## src/rtl/mips_pkg.sv

```systemverilog
// Shared MIPS32 pipeline definitions: field widths, NOP encoding, hazard FSM states.
package mips_pkg;

  localparam int unsigned REG_W      = 5;
  localparam int unsigned INSTR_W    = 32;
  localparam int unsigned MD_LAT_DEF = 4;
  localparam int unsigned PERF_W     = 32;

  localparam logic [INSTR_W-1:0] NOP_INSTR = 32'h0000_0000;

  typedef enum logic [0:0] {
    IDLE    = 1'b0,
    MD_BUSY = 1'b1
  } ctrl_state_t;

endpackage : mips_pkg

```

## src/rtl/md_busy_tracker.sv

```systemverilog
// Mult/div occupancy tracker: holds MD_BUSY for MD_LAT cycles after each issue.
module md_busy_tracker #(
  parameter int unsigned MD_LAT = mips_pkg::MD_LAT_DEF
) (
  input  logic clk,
  input  logic rst_n,
  input  logic issue,
  output logic md_busy
);

  import mips_pkg::*;

  localparam int unsigned MD_CNT_W = $clog2(MD_LAT + 1);

  ctrl_state_t         state_q, state_d;
  logic [MD_CNT_W-1:0] md_cnt_q, md_cnt_d;

  // State and busy-counter registers.
  always_ff @(posedge clk or negedge rst_n) begin
    if (!rst_n) begin
      state_q  <= IDLE;
      md_cnt_q <= '0;
    end else begin
      state_q  <= state_d;
      md_cnt_q <= md_cnt_d;
    end
  end

  // Next state: load the occupancy on issue, count down to release.
  always_comb begin
    state_d  = state_q;
    md_cnt_d = md_cnt_q;
    case (state_q)
      IDLE: begin
        if (issue) begin
          state_d  = MD_BUSY;
          md_cnt_d = MD_CNT_W'(MD_LAT);
        end
      end
      MD_BUSY: begin
        if (md_cnt_q == MD_CNT_W'(1)) begin
          state_d  = IDLE;
          md_cnt_d = '0;
        end else begin
          md_cnt_d = md_cnt_q - MD_CNT_W'(1);
        end
      end
    endcase
  end

  // Busy flag decoded straight from the state.
  always_comb begin
    md_busy = (state_q == MD_BUSY);
  end

endmodule : md_busy_tracker

```

## src/rtl/pipe_hazard_ctrl.sv

```systemverilog
// Hazard/sequencing controller for the 5-stage MIPS32 pipeline.
// Optional HAZ_PERF_CNT_EN adds saturating stall/flush performance counters.
module pipe_hazard_ctrl #(
  parameter int unsigned REG_W  = mips_pkg::REG_W,
  parameter int unsigned MD_LAT = mips_pkg::MD_LAT_DEF
) (
  input  logic             clk,
  input  logic             rst_n,
  input  logic [REG_W-1:0] id_rs,
  input  logic [REG_W-1:0] id_rt,
  input  logic             id_uses_rs,
  input  logic             id_uses_rt,
  input  logic             id_is_muldiv,
  input  logic             id_reads_hilo,
  input  logic             ex_mem_read,
  input  logic [REG_W-1:0] ex_rt,
  input  logic             ex_branch_taken,
  output logic             pc_we,
  output logic             ifid_we,
  output logic             ifid_flush,
  output logic             idex_bubble,
  output logic             md_busy
`ifdef HAZ_PERF_CNT_EN
  ,
  output logic [31:0]      perf_stall_cnt,
  output logic [31:0]      perf_flush_cnt
`endif
);

  import mips_pkg::*;

  logic load_use;
  logic md_hazard;
  logic issue;

  // Hazard conditions; $0 is hardwired so it never creates a dependency.
  always_comb begin
    load_use  = ex_mem_read && (ex_rt != '0) &&
                ((id_uses_rs && (id_rs == ex_rt)) ||
                 (id_uses_rt && (id_rt == ex_rt)));
    md_hazard = md_busy && (id_is_muldiv || id_reads_hilo);
    issue     = id_is_muldiv && !ex_branch_taken && !load_use && !md_hazard;
  end

  // Priority mux of the pipeline strobes: reset > branch > stall > normal.
  always_comb begin
    pc_we       = 1'b1;
    ifid_we     = 1'b1;
    ifid_flush  = 1'b0;
    idex_bubble = 1'b0;
    if (!rst_n) begin
      pc_we       = 1'b0;
      ifid_we     = 1'b0;
      ifid_flush  = 1'b1;
      idex_bubble = 1'b1;
    end else if (ex_branch_taken) begin
      ifid_flush  = 1'b1;
      idex_bubble = 1'b1;
    end else if (load_use || md_hazard) begin
      pc_we       = 1'b0;
      ifid_we     = 1'b0;
      idex_bubble = 1'b1;
    end
  end

  md_busy_tracker #(
    .MD_LAT (MD_LAT)
  ) u_md_busy_tracker (
    .clk     (clk),
    .rst_n   (rst_n),
    .issue   (issue),
    .md_busy (md_busy)
  );

`ifdef HAZ_PERF_CNT_EN
  logic [PERF_W-1:0] stall_cnt_q, stall_cnt_d;
  logic [PERF_W-1:0] flush_cnt_q, flush_cnt_d;

  // Saturating increments for bubble-only stalls and flushes.
  always_comb begin
    stall_cnt_d = stall_cnt_q;
    flush_cnt_d = flush_cnt_q;
    if (idex_bubble && !ifid_flush && (stall_cnt_q != '1)) begin
      stall_cnt_d = stall_cnt_q + PERF_W'(1);
    end
    if (ifid_flush && rst_n && (flush_cnt_q != '1)) begin
      flush_cnt_d = flush_cnt_q + PERF_W'(1);
    end
  end

  // Performance counter registers.
  always_ff @(posedge clk or negedge rst_n) begin
    if (!rst_n) begin
      stall_cnt_q <= '0;
      flush_cnt_q <= '0;
    end else begin
      stall_cnt_q <= stall_cnt_d;
      flush_cnt_q <= flush_cnt_d;
    end
  end

  assign perf_stall_cnt = stall_cnt_q;
  assign perf_flush_cnt = flush_cnt_q;
`endif

endmodule : pipe_hazard_ctrl

```

## config.mk

```make
export PLATFORM = ihp-sg13g2
export DESIGN_NAME = pipe_hazard_ctrl
export DESIGN_NICKNAME = d
export VERILOG_FILES = /design/src/rtl/mips_pkg.sv /design/src/rtl/md_busy_tracker.sv /design/src/rtl/pipe_hazard_ctrl.sv
export SDC_FILE = /design/constraint.sdc
export NUM_CORES = 1
export LEC_CHECK = 0
export BUFFER_PORTS_ARGS = -buffer_cell sg13g2_buf_2
export CAP_MARGIN = 20
export CORE_AREA = 20 20 83 86
export DETAILED_ROUTE_END_ITERATION = 7
export DIE_AREA = 0 0 103 106
export GPL_TIMING_DRIVEN = 0
export MAX_ROUTING_LAYER = Metal4
export PLACE_DENSITY_LB_ADDON = 0.15
export SYNTH_ARGS = -nofsm -noshare
export SYNTH_HDL_FRONTEND = slang
export SYNTH_SLANG_ARGS = --single-unit
```

## constraint.sdc

```tcl
create_clock -name clk -period 2.12 [get_ports clk]
set_clock_uncertainty 0.15 [all_clocks]
set_input_delay 0.106 -clock clk [delete_from_list [all_inputs] [get_ports clk]]
set_output_delay 0.106 -clock clk [all_outputs]
set_load 0.01 [all_outputs]
```

## ihp-sg13g2_excerpts/config.mk

```make
# Excerpt of ihp-sg13g2/config.mk
# The design's config.mk overrides what is set with ?=.
export DONT_USE_CELLS += \
sg13g2_lgcp_1 \
sg13g2_sighold \
sg13g2_slgcp_1 \
sg13g2_dfrbp_2
export IO_PLACER_V ?= Metal2
export IO_PLACER_H ?= Metal3
export MIN_ROUTING_LAYER    ?= Metal2
export MAX_ROUTING_LAYER    ?= Metal5
```

## ihp-sg13g2_excerpts/tech.lef

```lef
# Excerpt of ihp-sg13g2/lef/sg13g2_tech.lef
LAYER Metal1
  TYPE ROUTING ;
  DIRECTION HORIZONTAL ;
  PITCH 0.42 ;
  WIDTH 0.16 ;
END Metal1
LAYER Metal2
  TYPE ROUTING ;
  DIRECTION VERTICAL ;
  PITCH 0.48 ;
  WIDTH 0.20 ;
END Metal2
LAYER Metal3
  TYPE ROUTING ;
  DIRECTION HORIZONTAL ;
  PITCH 0.42 ;
  WIDTH 0.20 ;
END Metal3
LAYER Metal4
  TYPE ROUTING ;
  DIRECTION VERTICAL ;
  PITCH 0.48 ;
  WIDTH 0.20 ;
END Metal4
LAYER Metal5
  TYPE ROUTING ;
  DIRECTION HORIZONTAL ;
  PITCH 0.42 ;
  WIDTH 0.20 ;
END Metal5
# Excerpt of ihp-sg13g2/lef/sg13g2_stdcell.lef
SITE CoreSite
  CLASS CORE ;
  SIZE 0.48 BY 3.78 ;
END CoreSite
```

## ihp-sg13g2_excerpts/setRC.tcl

```tcl
# Excerpt of ihp-sg13g2/setRC.tcl
# kohm/um and pF/um, for estimates until the routed wires are extracted.
set_layer_rc -layer Metal2 -resistance 2.53519E-03 -capacitance 1.69121E-04
set_layer_rc -layer Metal3 -resistance 1.54329E-03 -capacitance 1.82832E-04
set_layer_rc -layer Metal4 -resistance 6.31424E-04 -capacitance 1.66454E-04
set_layer_rc -layer Metal5 -resistance 6.84051E-04 -capacitance 8.57431E-05
set_wire_rc -signal -resistance 2.07259E-03 -capacitance 1.73072E-04
set_wire_rc -clock -resistance 2.48603E-03 -capacitance 1.44812E-04
```

## ihp-sg13g2_excerpts/cells.lib

```liberty
/* An excerpt, not the whole library; the values are those that the flow read. It holds, for a
   selection of cell families, the type with the most total area after synthesis of the first run.
   It also covers part of the worst setup path after synthesis of the first run. Some of that path's
   arcs have their delay table, in full. Of an arc's conditions, only those that set its delay on
   the path are kept. The other tables are samples, cut to their first index points. Everything else
   is left out. */
/* ihp-sg13g2/lib/sg13g2_stdcell_typ_1p20V_25C.lib */
library (sg13g2_stdcell_typ_1p20V_25C) {
  delay_model : table_lookup;
  capacitive_load_unit (1,pf);
  leakage_power_unit : "1pW";
  time_unit : "1ns";
  voltage_unit : "1V";
  nom_temperature : 25;
  nom_voltage : 1.2;
  operating_conditions (sg13g2_stdcell_typ_1p20V_25C) {
    process : 1;
    temperature : 25;
    voltage : 1.2;
  }
  power_lut_template (POWER_7x7ds1) {
    variable_1 : input_transition_time;
    variable_2 : total_output_net_capacitance;
  }
  lu_table_template (TIMING_DELAY_7x7ds1) {
    variable_1 : input_net_transition;
    variable_2 : total_output_net_capacitance;
  }
  power_lut_template (passive_POWER_7x1ds1) {
    variable_1 : input_transition_time;
  }
  cell (sg13g2_a21o_1) {
    area : 12.7008;
    cell_leakage_power : 158.296;
    pin (X) {
      direction : "output";
      function : "((A1*A2)+B1)";
    }
    pin (A1) {
      direction : "input";
      capacitance : 0.00271758;
    }
    pin (A2) {
      direction : "input";
      capacitance : 0.00280734;
    }
    pin (B1) {
      direction : "input";
      capacitance : 0.00263163;
    }
  }
  cell (sg13g2_a22oi_1) {
    area : 10.8486;
    pin (Y) {
      direction : "output";
      function : "!((A1*A2)+(B1*B2))";
      timing () {
        related_pin : "A1";
        timing_sense : negative_unate;
        timing_type : combinational;
        when : "(A2 * B1)";
        cell_fall (TIMING_DELAY_7x7ds1) {
          index_1 ("0.0186, 0.0966, 0.174, 0.3294, 0.6408, 1.263, 2.5074");
          index_2 ("0.001, 0.0234, 0.039, 0.0648, 0.108, 0.18, 0.3");
          values ( \
            "0.0444888, 0.13967, 0.203851, 0.309468, 0.486088, 0.779738, 1.26916", \
            "0.0760862, 0.181709, 0.246306, 0.351995, 0.528418, 0.822452, 1.31172", \
            "0.0964667, 0.219119, 0.286968, 0.394017, 0.570446, 0.864198, 1.35382", \
            "0.125164, 0.278817, 0.357611, 0.473245, 0.653671, 0.947439, 1.43627", \
            "0.165257, 0.368365, 0.467166, 0.605635, 0.80794, 1.11461, 1.60538", \
            "0.218782, 0.495993, 0.626001, 0.805434, 1.05386, 1.40935, 1.93562", \
            "0.289321, 0.667657, 0.847273, 1.08691, 1.41549, 1.86299, 2.49097" \
          );
        }
      }
    }
    pin (A1) {
      direction : "input";
      capacitance : 0.00310361;
    }
    pin (A2) {
      direction : "input";
      capacitance : 0.00309569;
    }
    pin (B1) {
      direction : "input";
      capacitance : 0.00303787;
    }
    pin (B2) {
      direction : "input";
      capacitance : 0.00301539;
    }
  }
  cell (sg13g2_dfrbpq_1) {
    area : 48.9888;
    cell_leakage_power : 510.516;
    pin (Q) {
      direction : "output";
      function : "IQ";
    }
    pin (CLK) {
      direction : "input";
      capacitance : 0.00276968;
      internal_power () {
        rise_power (passive_POWER_7x1ds1) {
          index_1 ("0.0186, 0.0966, 0.174");
          values ( \
            "0.0110468, 0.0106605, 0.0106869" \
          );
        }
      }
    }
    pin (D) {
      direction : "input";
      capacitance : 0.00141962;
    }
    pin (RESET_B) {
      direction : "input";
      capacitance : 0.00508666;
    }
    ff (IQ,IQN) {
      clear : "RESET_B'";
      clocked_on : "CLK";
      next_state : "D";
    }
  }
  cell (sg13g2_nor4_2) {
    area : 21.7728;
    cell_leakage_power : 199.535;
    pin (Y) {
      direction : "output";
      function : "!(A+B+C+D)";
    }
    pin (A) {
      direction : "input";
      capacitance : 0.00575888;
    }
    pin (B) {
      direction : "input";
      capacitance : 0.00571716;
    }
    pin (C) {
      direction : "input";
      capacitance : 0.00567206;
    }
    pin (D) {
      direction : "input";
      capacitance : 0.00553397;
    }
  }
  cell (sg13g2_o21ai_1) {
    area : 9.072;
    cell_leakage_power : 126.64;
    pin (Y) {
      direction : "output";
      function : "!((A1+A2)*B1)";
      timing () {
        related_pin : "A1";
        timing_sense : negative_unate;
        timing_type : combinational;
        cell_rise (TIMING_DELAY_7x7ds1) {
          index_1 ("0.0186, 0.0966, 0.174, 0.3294, 0.6408, 1.263, 2.5074");
          index_2 ("0.001, 0.0234, 0.039, 0.0648, 0.108, 0.18, 0.3");
          values ( \
            "0.0668415, 0.223627, 0.330984, 0.508018, 0.804765, 1.29807, 2.12143", \
            "0.0953483, 0.256032, 0.363672, 0.540956, 0.837477, 1.33134, 2.15476", \
            "0.113884, 0.283765, 0.391799, 0.569293, 0.86581, 1.36012, 2.18272", \
            "0.14018, 0.334521, 0.447091, 0.626565, 0.923634, 1.41808, 2.24234", \
            "0.177062, 0.419033, 0.545726, 0.737104, 1.04045, 1.5361, 2.35958", \
            "0.230108, 0.545586, 0.69841, 0.92049, 1.25197, 1.76604, 2.59242", \
            "0.311662, 0.729801, 0.929623, 1.20332, 1.59581, 2.17108, 3.04503" \
          );
        }
      }
    }
    pin (A1) {
      direction : "input";
      capacitance : 0.00337155;
    }
    pin (A2) {
      direction : "input";
      capacitance : 0.0033406;
    }
    pin (B1) {
      direction : "input";
      capacitance : 0.00320963;
    }
  }
  cell (sg13g2_xor2_1) {
    area : 14.5152;
    cell_leakage_power : 184.817;
    pin (X) {
      direction : "output";
      function : "(A^B)";
      internal_power () {
        related_pin : "B";
        rise_power (POWER_7x7ds1) {
          index_1 ("0.0186, 0.0966, 0.174");
          index_2 ("0.001, 0.0234, 0.039");
          values ( \
            "0.00742155, 0.00698425, 0.00675817", \
            "0.00669373, 0.00663575, 0.00648968", \
            "0.00653117, 0.00655329, 0.00644609" \
          );
        }
      }
    }
    pin (A) {
      direction : "input";
      capacitance : 0.00574527;
    }
    pin (B) {
      direction : "input";
      capacitance : 0.00513561;
    }
  }
}
```

; ---- Word level (Yosys, flattened, before mapping)
; Index checks and enable logic that the tools add are counted.
[word_totals]
reg_bits = 4
inputBits = 23
output_inout_bits = 5
word_cells = 37
[op_classes]
n_addsub = 1
n_eq_ne = 4
n_mux = 14
n_bitwise = 1
n_reduce_logical = 15
[ops]
columns = operator, n
row1 = == test 5 bit, 2
row2 = 2-to-1 mux 1 bit, 10
row3 = logical AND 1 bit, 8
row4 = 2-to-1 mux 3 bit, 2
row5 = one-hot mux 3 bit (2 select lines), 1
row6 = nonzero test 5 bit, 1
row7 = == test 3 x 1 -> 1 bit (second input constant), 1
row8 = zero test 1 bit, 3
row9 = logical OR 1 bit, 3
row10 = subtractor 3 x 1 -> 3 bit (second input constant), 1
row11 = != test 2 bit (second input constant), 1
row12 = one-hot mux 1 bit (2 select lines), 1
row13 = NOT 1 bit, 1

; ---- Logic depth before layout (Yosys ltp)
; Gate-level depths: netlist of the first run.
[logic_depth]
depth_word = 9
depth_mapped = 6
mapped_depth_nobuf = 5

; ---- Modules after synthesis
; Synthesis of the first run repeated with hierarchy kept, for this count alone.
[hier_totals]
cells_unflattened = 45
hier_area_um2 = 656.7
[by_module_without_submodules]
columns = mod, instances, cells_each, area_each_um2, seq_area_each_um2
row1 = md_busy_tracker, 1, 17, 330.1, 196.0
row2 = pipe_hazard_ctrl, 1, 28, 326.6, 0.0

; ---- Worst setup path after synthesis of the first run
; No wires, ideal clock.
[synth_timing]
kind = in2out
from = input ex_rt[2]
to = output pc_we
t_arrival_ps = 784
required_ps = 1864
path_slack_ps = 1080
cell_stages = 6
n_path_buf = 1
cell_sequence = xor2_1 > nor4_2 > a22oi_1 > o21ai_1 > a21oi_1 > buf_1
[synth_via]
elab_chain_len = 8
elab_cells_between_ends = 12
cone_classes = eq/ne: 2 / mux: 3 / reduce/logical: 7
[synth_lines]
columns = item, line_no
row1 = start: declaration, pipe_hazard_ctrl.sv:16  ; input logic [REG_W-1:0] ex_rt,
row2 = "== test 5 bit, on equally long branches", "pipe_hazard_ctrl.sv:39, pipe_hazard_ctrl.sv:40"
row3 = "logical AND 1 bit, on equally long branches", "pipe_hazard_ctrl.sv:39, pipe_hazard_ctrl.sv:40"
row4 = logical OR 1 bit, pipe_hazard_ctrl.sv:39  ; ((id_uses_rs && (id_rs == ex_rt)) ||
row5 = logical AND 1 bit (*), pipe_hazard_ctrl.sv:38  ; load_use = ex_mem_read && (ex_rt != '0) &&
row6 = logical OR 1 bit (*), pipe_hazard_ctrl.sv:59  ; end else if (load_use || md_hazard) begin
row7 = 2-to-1 mux 1 bit (*) (3 in a row), --
row8 = end: declaration, pipe_hazard_ctrl.sv:18  ; output logic pc_we,
; Every way passes the cells marked *; elsewhere a longest branch is shown, timed or not.

; ---- Final worst setup path of the first run
[layout_timing]
from = input ex_rt[0]
to = output pc_we
[layout_via]
elab_chain_len = 8
elab_cells_between_ends = 12
cone_classes = eq/ne: 2 / mux: 3 / reduce/logical: 7
[layout_lines]
columns = item, line_no
row1 = "== test 5 bit, on equally long branches", "pipe_hazard_ctrl.sv:39, pipe_hazard_ctrl.sv:40"
row2 = "logical AND 1 bit, on equally long branches", "pipe_hazard_ctrl.sv:39, pipe_hazard_ctrl.sv:40"
row3 = logical OR 1 bit, pipe_hazard_ctrl.sv:39
row4 = logical AND 1 bit (*), pipe_hazard_ctrl.sv:38
row5 = logical OR 1 bit (*), pipe_hazard_ctrl.sv:59
row6 = 2-to-1 mux 1 bit (*), pipe_hazard_ctrl.sv:59
row7 = 2-to-1 mux 1 bit (*), pipe_hazard_ctrl.sv:56  ; end else if (ex_branch_taken) begin
row8 = 2-to-1 mux 1 bit (*), pipe_hazard_ctrl.sv:51  ; if (!rst_n) begin
; Marks and branches as above.

; ---- Cells and area after synthesis of the first run, for the excerpt's cell types
[synth_cells_by_type]
columns = cell, n, area_um2
row1 = dfrbpq_1, 4, 196.0
row2 = xor2_1, 8, 116.1
row3 = o21ai_1, 6, 54.4
row4 = nor4_2, 2, 43.5
row5 = a21o_1, 2, 25.4
row6 = a22oi_1, 2, 21.7
row7 = other types (12), 22, 208.7
row8 = all cells, 46, 665.8

; ---- Slew, load and delay along the worst setup path after synthesis of the first run
; No wires, ideal clock.
[synth_launch]
kind = in2out
port_arrival_ns = 0.1060
[synth_path_arcs]
columns = cell, pins, edges, in_slew_ns, load_pF, cell_delay_ns, t_out_ns
row1 = xor2_1, A to X, fall to fall, 0.0000, 0.0058, 0.0940, 0.2000
row2 = nor4_2, A to Y, fall to rise, 0.0523, 0.0031, 0.1347, 0.3347
row3 = a22oi_1, A1 to Y, rise to fall, 0.0913, 0.0066, 0.1000, 0.4346
row4 = o21ai_1, A1 to Y, fall to rise, 0.0745, 0.0054, 0.1189, 0.5536
row5 = a21oi_1, A2 to Y, rise to fall, 0.0944, 0.0122, 0.1233, 0.6769
row6 = buf_1, A to X, fall to fall, 0.0946, 0.0100, 0.1074, 0.7843
[synth_capture]
t_arrival_ns = 0.7843
required_ns = 1.8640
path_slack_ns = 1.0797

==> flow_metrics.env, run 1 <==
export IMPL_cts_made_buffers=3
export IMPL_firstDrtPassIters=2
export IMPL_path_cells="buf_2 -> xor2_1 -> nor4_2 -> a22oi_1 -> o21ai_1 -> a21oi_1 -> buf_1 -> buf_2"
export IMPL_die_y_um=106
export IMPL_final_net_count=102
export IMPL_hp_class="primary input to async pin"
export IMPL_start_kind="primary input"
export IMPL_outcome="completed"
export IMPL_post_route_drc_count=0
export IMPL_area_growth_synth_to_final_pct=41.96
export IMPL_grt_pass1_wl_mm=2.678
export IMPL_ios=28
export IMPL_cts_setup_buffers=0
export IMPL_tapCellCount=0
export IMPL_final_hold_viol_count=0
export IMPL_place_area_um2=918.1
export IMPL_layout_drive_gt1_share_pct=41.56
export IMPL_ctsResizeCount=0
export IMPL_yosysTopAreaCell="dfrbpq_1"
export IMPL_tns_ps=0
export IMPL_n_antenna_cell=0
export IMPL_ctsLongestPathBuffers=2
export IMPL_grt_max_degree=9
export IMPL_critPathMaxStageDelay_ps=160
export IMPL_synth_area_top_cells="dfrbpq_1 (29%), xor2_1 (17%), o21ai_1 (8.2%)"
export IMPL_fin_crit_sh_pct=57.02
export IMPL_worstPathMaxFanout=3
export IMPL_ys_seq_area_share_pct=29.43
export IMPL_maxCapViolations=0
export IMPL_syn_area_per_cell_um2=14.48
export IMPL_grt_ovfl_total=0
export IMPL_peakVddDrop_mv=0.8726
export IMPL_holdBufCountCts=0
export IMPL_wl_per_cell_um=23.26
export IMPL_finish_instance_area_um2=945.3
export IMPL_cts_tree="built"
export IMPL_drv_fanout=0
export IMPL_clk_pin_slew_worst_paths_ps=30
export IMPL_final_cell_mix="buf_2 (30), xor2_1 (8), o21ai_1 (6), nor2b_1 (4), dfrbpq_1 (4)"
export IMPL_cp_common_cell="buf_2"
export IMPL_metal4_length_um=0
export IMPL_yosysUniqueCellTypes=18
export IMPL_power_density_mw_per_mm2=388.2
export IMPL_worst_path_max_delay_cell="nor4_2"
export IMPL_clkLatencyLatePin_ps=130
export IMPL_synth_area_um2=665.9
export IMPL_worstSetupEndpointType="output port"
export IMPL_cts_root_buffer="buf_2"
export IMPL_synth_ff_latch_count=4
export IMPL_die_w_um=103
export IMPL_ys_warn_count=1
export IMPL_antenna_found_initial=0
export IMPL_layout_commonest_cell="buf_2"
export IMPL_htree_levels=1
export IMPL_fmax_mhz=827.2
export IMPL_port_buffers=27
export IMPL_syn_inst=46
export IMPL_place_hpwl_mm=1.578
export IMPL_vias_per_cell=5.130
export IMPL_initial_utilization_pct=17.64
export IMPL_syn_nets=69
export IMPL_core_area_mm2=0.003774
export IMPL_required_ps=1860
export IMPL_ant_nets=0
export IMPL_grt_pass1_vias=428
export IMPL_tightestPinTransition_ps=228.8
export IMPL_synth_top_cell_area_share_pct=29.43
export IMPL_crit_type="primary input to output port"
export IMPL_gp_congestion=0.7000
export IMPL_routed_wl_metal3_mm=1.009
export IMPL_final_setup_viol_count=0
export IMPL_grtUsageTotal_pct=3.384
export IMPL_final_max_slew_violation_count=0
export IMPL_fp_dieArea_mm2=0.01092
export IMPL_num_rows=16
export IMPL_timing_final_crit_period_ps=1209
export IMPL_leakage_uw=0.1797
export IMPL_drt_metal2_wl_um=782
export IMPL_rsz0062_at_grt="no"
export IMPL_drt_iter0_drc=14
export IMPL_vias=395
export IMPL_wl_mm=1.791
export IMPL_arrival_ps=950
export IMPL_clock_sinks=4
export IMPL_relSlewSlack_pct=90.88
export IMPL_finalHoldWorstSlack_ps=42.51
[per-stage QoR]
stage,std cells,total power [µW],worst slack (ps),utilization (%)
floorplan,46,271.8,1080,-
global placement,73,319.4,880.0,24.13
detailed placement,74,323.9,884.2,24.33
CTS,77,371.4,887.5,25.05
global route,77,399.4,783.3,25.05
finish,77,366.9,911.1,25.05
[kinds of logic after synthesis]
kind of cell / synth area share, %
AND/OR/NAND/NOR: 26.16
AO/OA/AOI/OAI: 16.61
XOR/XNOR: 23.98
flip-flops: 29.43
buffers and inverters: 3.815
[final cells by class]
class | instances | area [µm²]
sequential | 4 | 196.0
clock buffer | 3 | 27.22
buffer | 2 | 14.52
inverter | 2 | 10.89
multi-input combinational | 38 | 444.5
timing repair buffer | 28 | 252.2
fill | 275 | 2829
[cell usage after synthesis]
library cell / instances
a21o_1: 2
o21ai_1: 6
xor2_1: 8
a22oi_1: 2
a21oi_1: 1
xnor2_1: 3
and3_1: 1
buf_1: 2
or4_1: 1
nor2b_1: 4
nand2_1: 1
dfrbpq_1: 4
nand2b_1: 2
and2_1: 2
inv_1: 2
or2_1: 1
nor4_2: 2
nor2_1: 2
[routing by layer]
layer | up-vias | part of all wire, % | global-route usage (%)
Metal5 | - | 0 | -
Metal4 | 0 | 0 | 0
Metal1 | 220 | - | -
Metal2 | 175 | 44 | 4.552
Metal3 | 0 | 56 | 4.970
[critical path, delay by kind of cell]
family | cells | cell delay (ps)
compound gates | 3 | 340
xor+xnor | 1 | 110
buf+inv | 3 | 230
simple gates | 1 | 160
[final timing paths]
| path | start | end | slack (ps) | cells past startpoint |
|---|---|---|---|---|
| worst max register to register | u_md_busy_tracker.md_busy$_DFF_PN0_ | u_md_busy_tracker.md_cnt_q[0]$_DFFE_PN0P_ | 1240 | 4 |
| max in group asynchronous | rst_n | u_md_busy_tracker.md_busy$_DFF_PN0_ | 1750 | 1 |
| min in group clk | ex_branch_taken | u_md_busy_tracker.md_cnt_q[2]$_DFFE_PN0P_ | 110 | 4 |
| worst min register to register | u_md_busy_tracker.md_cnt_q[0]$_DFFE_PN0P_ | u_md_busy_tracker.md_cnt_q[0]$_DFFE_PN0P_ | 210 | 2 |
| worst max-delay path | ex_rt[0] | pc_we | 910 | 8 |
| worst min-delay path | rst_n | u_md_busy_tracker.md_cnt_q[0]$_DFFE_PN0P_ | 40 | 1 |
[sequential cells by signal, summed over array words and instances, names as in the netlist]
signal                      cells
u_md_busy_tracker.md_cnt_q      3
u_md_busy_tracker.md_busy       1
[report_power, final]
| group | switching, µW | internal [µW] |
|---|---|---|
| combinational | 63.6 | 85.3 |
| sequential | 17.5 | 155 |
| clock | 17.8 | 27.6 |
Power figures use the tool's default switching activity.
==> run 2, diff against run 1 <==
- clock period: 2.12 -> 1.3 ns (I/O delays scaled with it)
==> run 2 against run 1 <==
Net effect:
- register-to-register slack lost 820 ps
- die area stayed put
- core utilization up 0.43 points
- cell count up 1.3%
- clock-buffer cell count did not move
- hold slack improved by 23 ps
- worst setup slack got worse by 770 ps
- sequential power increased by 63%
- non-clock buffer count up 1
- via count rose by 1.0%
- clock power grew 63%
- critical path depth fell by 1
- critical endpoint unchanged
==> flow_metrics.env, run 2 (synthesis results as in run 1) <==
export IMPL_outcome="completed"
export IMPL_place_area_um2=918.1
export IMPL_place_hpwl_mm=1.578
export IMPL_drt_iter0_drc=15
export IMPL_ios=28
export IMPL_final_net_count=103
export IMPL_power_density_mw_per_mm2=624.2
export IMPL_vias=399
export IMPL_timing_final_crit_period_ps=1155
export IMPL_port_buffers=27
export IMPL_die_y_um=106
export IMPL_ant_nets=0
export IMPL_area_growth_synth_to_final_pct=44.41
export IMPL_worstSetupEndpointType="output port"
export IMPL_fp_dieArea_mm2=0.01092
export IMPL_post_route_drc_count=0
export IMPL_regArea_um2=196.0
export IMPL_layout_drive_gt1_share_pct=41.03
export IMPL_rsz0062_at_grt="no"
export IMPL_finish_instance_area_um2=961.6
export IMPL_fin_crit_sh_pct=88.88
export IMPL_fill_cells=273
export IMPL_largest_reg_flops=3
export IMPL_relSlewSlack_pct=90.88
export IMPL_peakVddDrop_mv=1.431
export IMPL_tns_ps=0
export IMPL_grt_ovfl_total=0
export IMPL_vias_per_cell=5.115
export IMPL_wl_per_cell_um=23.00
export IMPL_die_w_um=103
export IMPL_clk_pin_slew_worst_paths_ps=30
export IMPL_fmax_mhz=865.5
export IMPL_cts_made_buffers=3
export IMPL_initial_utilization_pct=17.64
export IMPL_ff2ff_path_depth=4
export IMPL_htree_levels=1
export IMPL_num_rows=16
export IMPL_hold_path_depth=4
export IMPL_cts_tree="built"
export IMPL_grtUsageTotal_pct=3.397
export IMPL_grt_pass1_wl_mm=2.692
export IMPL_core_area_mm2=0.003774
export IMPL_largest_register="u_md_busy_tracker.md_cnt_q"
export IMPL_tightestPinTransition_ps=228.8
export IMPL_r2r_start="u_md_busy_tracker.md_busy$_DFF_PN0_"
export IMPL_hp_class="primary input to flop"
export IMPL_final_hold_viol_count=0
export IMPL_final_cell_mix="buf_2 (30), xor2_1 (8), o21ai_1 (6), nor2b_1 (4), dfrbpq_1 (4)"
export IMPL_antenna_found_initial=0
export IMPL_layout_commonest_cell="buf_2"
export IMPL_grt_max_degree=9
export IMPL_final_max_slew_violation_count=0
export IMPL_clock_sinks=4
export IMPL_leakage_uw=0.1793
export IMPL_hold_path_startpoint="ex_branch_taken"
export IMPL_worstPathMaxFanout=8
export IMPL_start_kind="flop"
export IMPL_rrSetupSlack_ps=420
export IMPL_startpoint="u_md_busy_tracker.md_busy$_DFF_PN0_"
export IMPL_crit_type="flop to output port"
export IMPL_arrival_ps=940
export IMPL_multiInputGateArea_um2=444.5
export IMPL_grt_pass1_vias=434
export IMPL_clkLatencyLatePin_ps=130
export IMPL_n_antenna_cell=0
export IMPL_ctsLongestPathBuffers=2
export IMPL_firstDrtPassIters=2
export IMPL_final_setup_viol_count=0
export IMPL_finalPower_uw=600.2
export IMPL_required_ps=1090
export IMPL_drv_fanout=0
export IMPL_gp_congestion=0.7000
export IMPL_maxCapViolations=0
export IMPL_tapCellCount=0
export IMPL_cts_root_buffer="buf_2"
export IMPL_wl_mm=1.794
-- run 2: changes by cell type in the layout (fill, tap and decap cells not counted) --
cell	delta
dlygate4sd3_1	+1
-- run 2: layout make-up --
class | instances | share of cell area (%)
Clock buffer | 3 | 2.830
Multi-Input combinational cell | 38 | 46.23
Inverter | 2 | 1.132
Timing Repair Buffer | 29 | 27.92
Sequential cell | 4 | 20.38
Buffer | 2 | 1.509
-- run 2: per-stage QoR --
step | util, % | cells | hold WS, ps | setup slack [ps]
floorplan | - | 46 | 12.01 | 335.5
global placement | 24.13 | 73 | 142.7 | 101.0
detailed placement | 24.33 | 74 | 142.3 | 105.2
CTS | 25.48 | 78 | 69.16 | 123.0
global route | 25.48 | 78 | 77.09 | 4.300
finish | 25.48 | 78 | 65.83 | 144.6
-- run 2: final timing paths --
check / end
worst max-delay path: pc_we
worst min-delay path: u_md_busy_tracker.md_cnt_q[2]$_DFFE_PN0P_
worst max register to register: u_md_busy_tracker.md_cnt_q[0]$_DFFE_PN0P_
worst min register to register: u_md_busy_tracker.md_cnt_q[0]$_DFFE_PN0P_
max in group asynchronous: u_md_busy_tracker.md_busy$_DFF_PN0_
min in group asynchronous: u_md_busy_tracker.md_cnt_q[0]$_DFFE_PN0P_
-- run 2: layer usage --
layer	part of all wire (%)	GRT usage [%]	wire (µm)	vias up
Metal1	-	-	-	222
Metal2	44	4.552	782	177
Metal3	56	5.003	1012	0
Metal4	0	0	0	0
Metal5	0	-	0	-
-- run 2: report_power, final --
group / switching, µW / internal [µW]
registers: 28.6 / 253
clock network: 29.0 / 44.9
logic: 104 / 141
-- run 2: timing repair --
action,4_1_cts,5_1_grt
gates resized for setup,0,0
setup buffers,0,0
hold buffers,1,0
hold endpoints to repair,2,0
-- run 2: worst max-delay path, cell delays in order, from the launching register on --
cell	delay, ps
dfrbpq_1	180
buf_1	80
buf_1	160
o21ai_1	70
o21ai_1	60
a21oi_1	100
buf_1	80
buf_2	80
==> run 3, diff against run 2 <==
- clock period: 1.3 -> 1 ns (I/O delays scaled with it)
==> run 3 against run 2 <==
Net effect:
- the run now ends with negative setup slack unresolved
- worst setup slack worse by 210 ps
- cell count is 1.3% higher
- global-route usage is 0.19 points higher
- combinational power is 50% higher
- routed wire length is 7.4% higher
- critical path depth is 1 higher
- first-iteration DRC count is 40% lower
- critical endpoint unchanged
- highest routed layer unchanged
==> flow_metrics.env, run 3 (synthesis results as in run 1) <==
export IMPL_timing_final_crit_period_ps=1062
export IMPL_cts_root_buffer="buf_2"
export IMPL_layout_commonest_cell="buf_2"
export IMPL_clock_sinks=4
export IMPL_num_rows=16
export IMPL_fp_dieArea_mm2=0.01092
export IMPL_required_ps=800
export IMPL_grt_pass1_wl_mm=2.836
export IMPL_maxCapViolations=0
export IMPL_core_area_mm2=0.003774
export IMPL_tapCellCount=0
export IMPL_port_buffers=27
export IMPL_wl_mm=1.927
export IMPL_place_area_um2=918.1
export IMPL_gp_congestion=0.7000
export IMPL_fmax_mhz=941.4
export IMPL_vias_per_cell=4.975
export IMPL_vias=393
export IMPL_post_route_drc_count=0
export IMPL_power_density_mw_per_mm2=741.5
export IMPL_crit_type="primary input to output port"
export IMPL_clk_pin_slew_worst_paths_ps=30
export IMPL_die_y_um=106
export IMPL_start_kind="primary input"
export IMPL_final_net_count=104
export IMPL_ios=28
export IMPL_antenna_found_initial=0
export IMPL_drv_fanout=0
export IMPL_place_hpwl_mm=1.578
export IMPL_worstSetupEndpointType="output port"
export IMPL_finish_instance_area_mm2=0.001130
export IMPL_n_antenna_cell=0
export IMPL_multiInputGateArea_um2=450.0
export IMPL_hp_class="primary input to flop"
export IMPL_area_growth_synth_to_final_pct=69.75
export IMPL_final_setup_viol_count=3
export IMPL_final_hold_viol_count=0
export IMPL_htree_levels=1
export IMPL_ant_nets=0
export IMPL_grt_ovfl_total=0
export IMPL_outcome="finished with violations"
export IMPL_tns_ps=-80.43
export IMPL_regArea_um2=196.0
export IMPL_wl_per_cell_um=24.39
export IMPL_ctsLongestPathBuffers=2
export IMPL_failed_checks="negative setup slack"
export IMPL_leakage_uw=0.1725
export IMPL_largest_reg_flops=3
export IMPL_initial_utilization_pct=17.64
export IMPL_pre_cts_ws_ps=-179.8
export IMPL_fill_cells=269
export IMPL_grtUsageTotal_pct=3.587
export IMPL_final_max_slew_violation_count=0
export IMPL_relSlewSlack_pct=94.43
export IMPL_clkLatencyLatePin_ps=130
export IMPL_fin_ws_ps=-62.28
export IMPL_largest_register="u_md_busy_tracker.md_cnt_q"
export IMPL_grt_max_degree=9
export IMPL_cts_tree="built"
export IMPL_rsz0062_at_grt="yes"
export IMPL_firstDrtPassIters=2
export IMPL_peakVddDrop_mv=1.814
export IMPL_layout_drive_gt1_share_pct=44.30
export IMPL_worstPathMaxFanout=3
export IMPL_arrival_ps=860
export IMPL_cts_made_buffers=3
export IMPL_grt_pass1_vias=430
export IMPL_die_w_um=103
export IMPL_drt_iter0_drc=9
export IMPL_finalPower_uw=838.1
export IMPL_final_cell_mix="buf_2 (26), xor2_1 (8), o21ai_1 (6), nor2b_1 (4), dfrbpq_1 (4)"
export IMPL_fin_crit_sh_pct=106.2
export IMPL_tightestPinTransition_ps=139.6
==> run 3: cell types whose count changed in the layout (fill, tap and decap cells not counted), sizes merged <==
cell,previous run,this run
buf,33,34
==> run 3: power by group <==
| part | switching, µW | internal (µW) |
|---|---|---|
| registers | 45.1 | 329 |
| logic | 133 | 234 |
| clock network | 38.9 | 58.4 |
| total | 216 | 621 |
==> run 3: cell type report <==
type	count	area share [%]
Multi-Input combinational cell	38	39.81
Sequential cell	4	17.34
Clock buffer	3	2.408
Buffer	1	0.6421
Timing Repair Buffer	31	38.84
Inverter	2	0.9631
==> run 3: timing repair <==
action	in CTS	in global routing
endpoints found under the hold margin	4	0
hold buffers	1	0
pin swaps	10	3
setup buffers	2	0
setup endpoints to repair	5	5
resized for setup	8	4
==> run 3: path summary, 6_finish.rpt <==
path | start | to | slack, ps | cells after the start
worst max-delay path | ex_rt[4] | pc_we | -60 | 8
worst min-delay path | ex_branch_taken | u_md_busy_tracker.md_cnt_q[2]$_DFFE_PN0P_ | 70 | 5
worst max register to register | u_md_busy_tracker.md_cnt_q[0]$_DFFE_PN0P_ | u_md_busy_tracker.md_cnt_q[1]$_DFFE_PN0P_ | 250 | 3
worst min register to register | u_md_busy_tracker.md_cnt_q[0]$_DFFE_PN0P_ | u_md_busy_tracker.md_cnt_q[0]$_DFFE_PN0P_ | 210 | 2
max in group asynchronous | rst_n | u_md_busy_tracker.md_cnt_q[1]$_DFFE_PN0P_ | 260 | 2
min in group asynchronous | rst_n | u_md_busy_tracker.md_cnt_q[2]$_DFFE_PN0P_ | 420 | 2
==> run 3: layer usage <==
layer | GRT usage, % | wire, µm | vias to the layer above | share of wire [%]
Metal2 | 5.103 | 902 | 166 | 47
Metal1 | - | - | 227 | -
Metal5 | - | 0 | - | 0
Metal4 | 0 | 0 | 0 | 0
Metal3 | 5.069 | 1024 | 0 | 53
==> run 3: worst max-delay path, stage by stage <==
cell and delay (ps):
buf_8 60, xor2_1 100, nor4_2 140, a22oi_1 110
o21ai_1 160, a21oi_2 90, buf_1 70, buf_2 80
==> run 3: metrics by stage <==
stage / utilization [%] / cells / hold slack, ps
6_report: 29.95 / 79 / 66.22
5_1_grt: 29.95 / 79 / 65.03
3_3_place_gp: 24.13 / 73 / 127.7
2_1_floorplan: - / 46 / -2.992
3_5_place_dp: 24.33 / 74 / 127.3
4_1_cts: 28.08 / 79 / 63.44
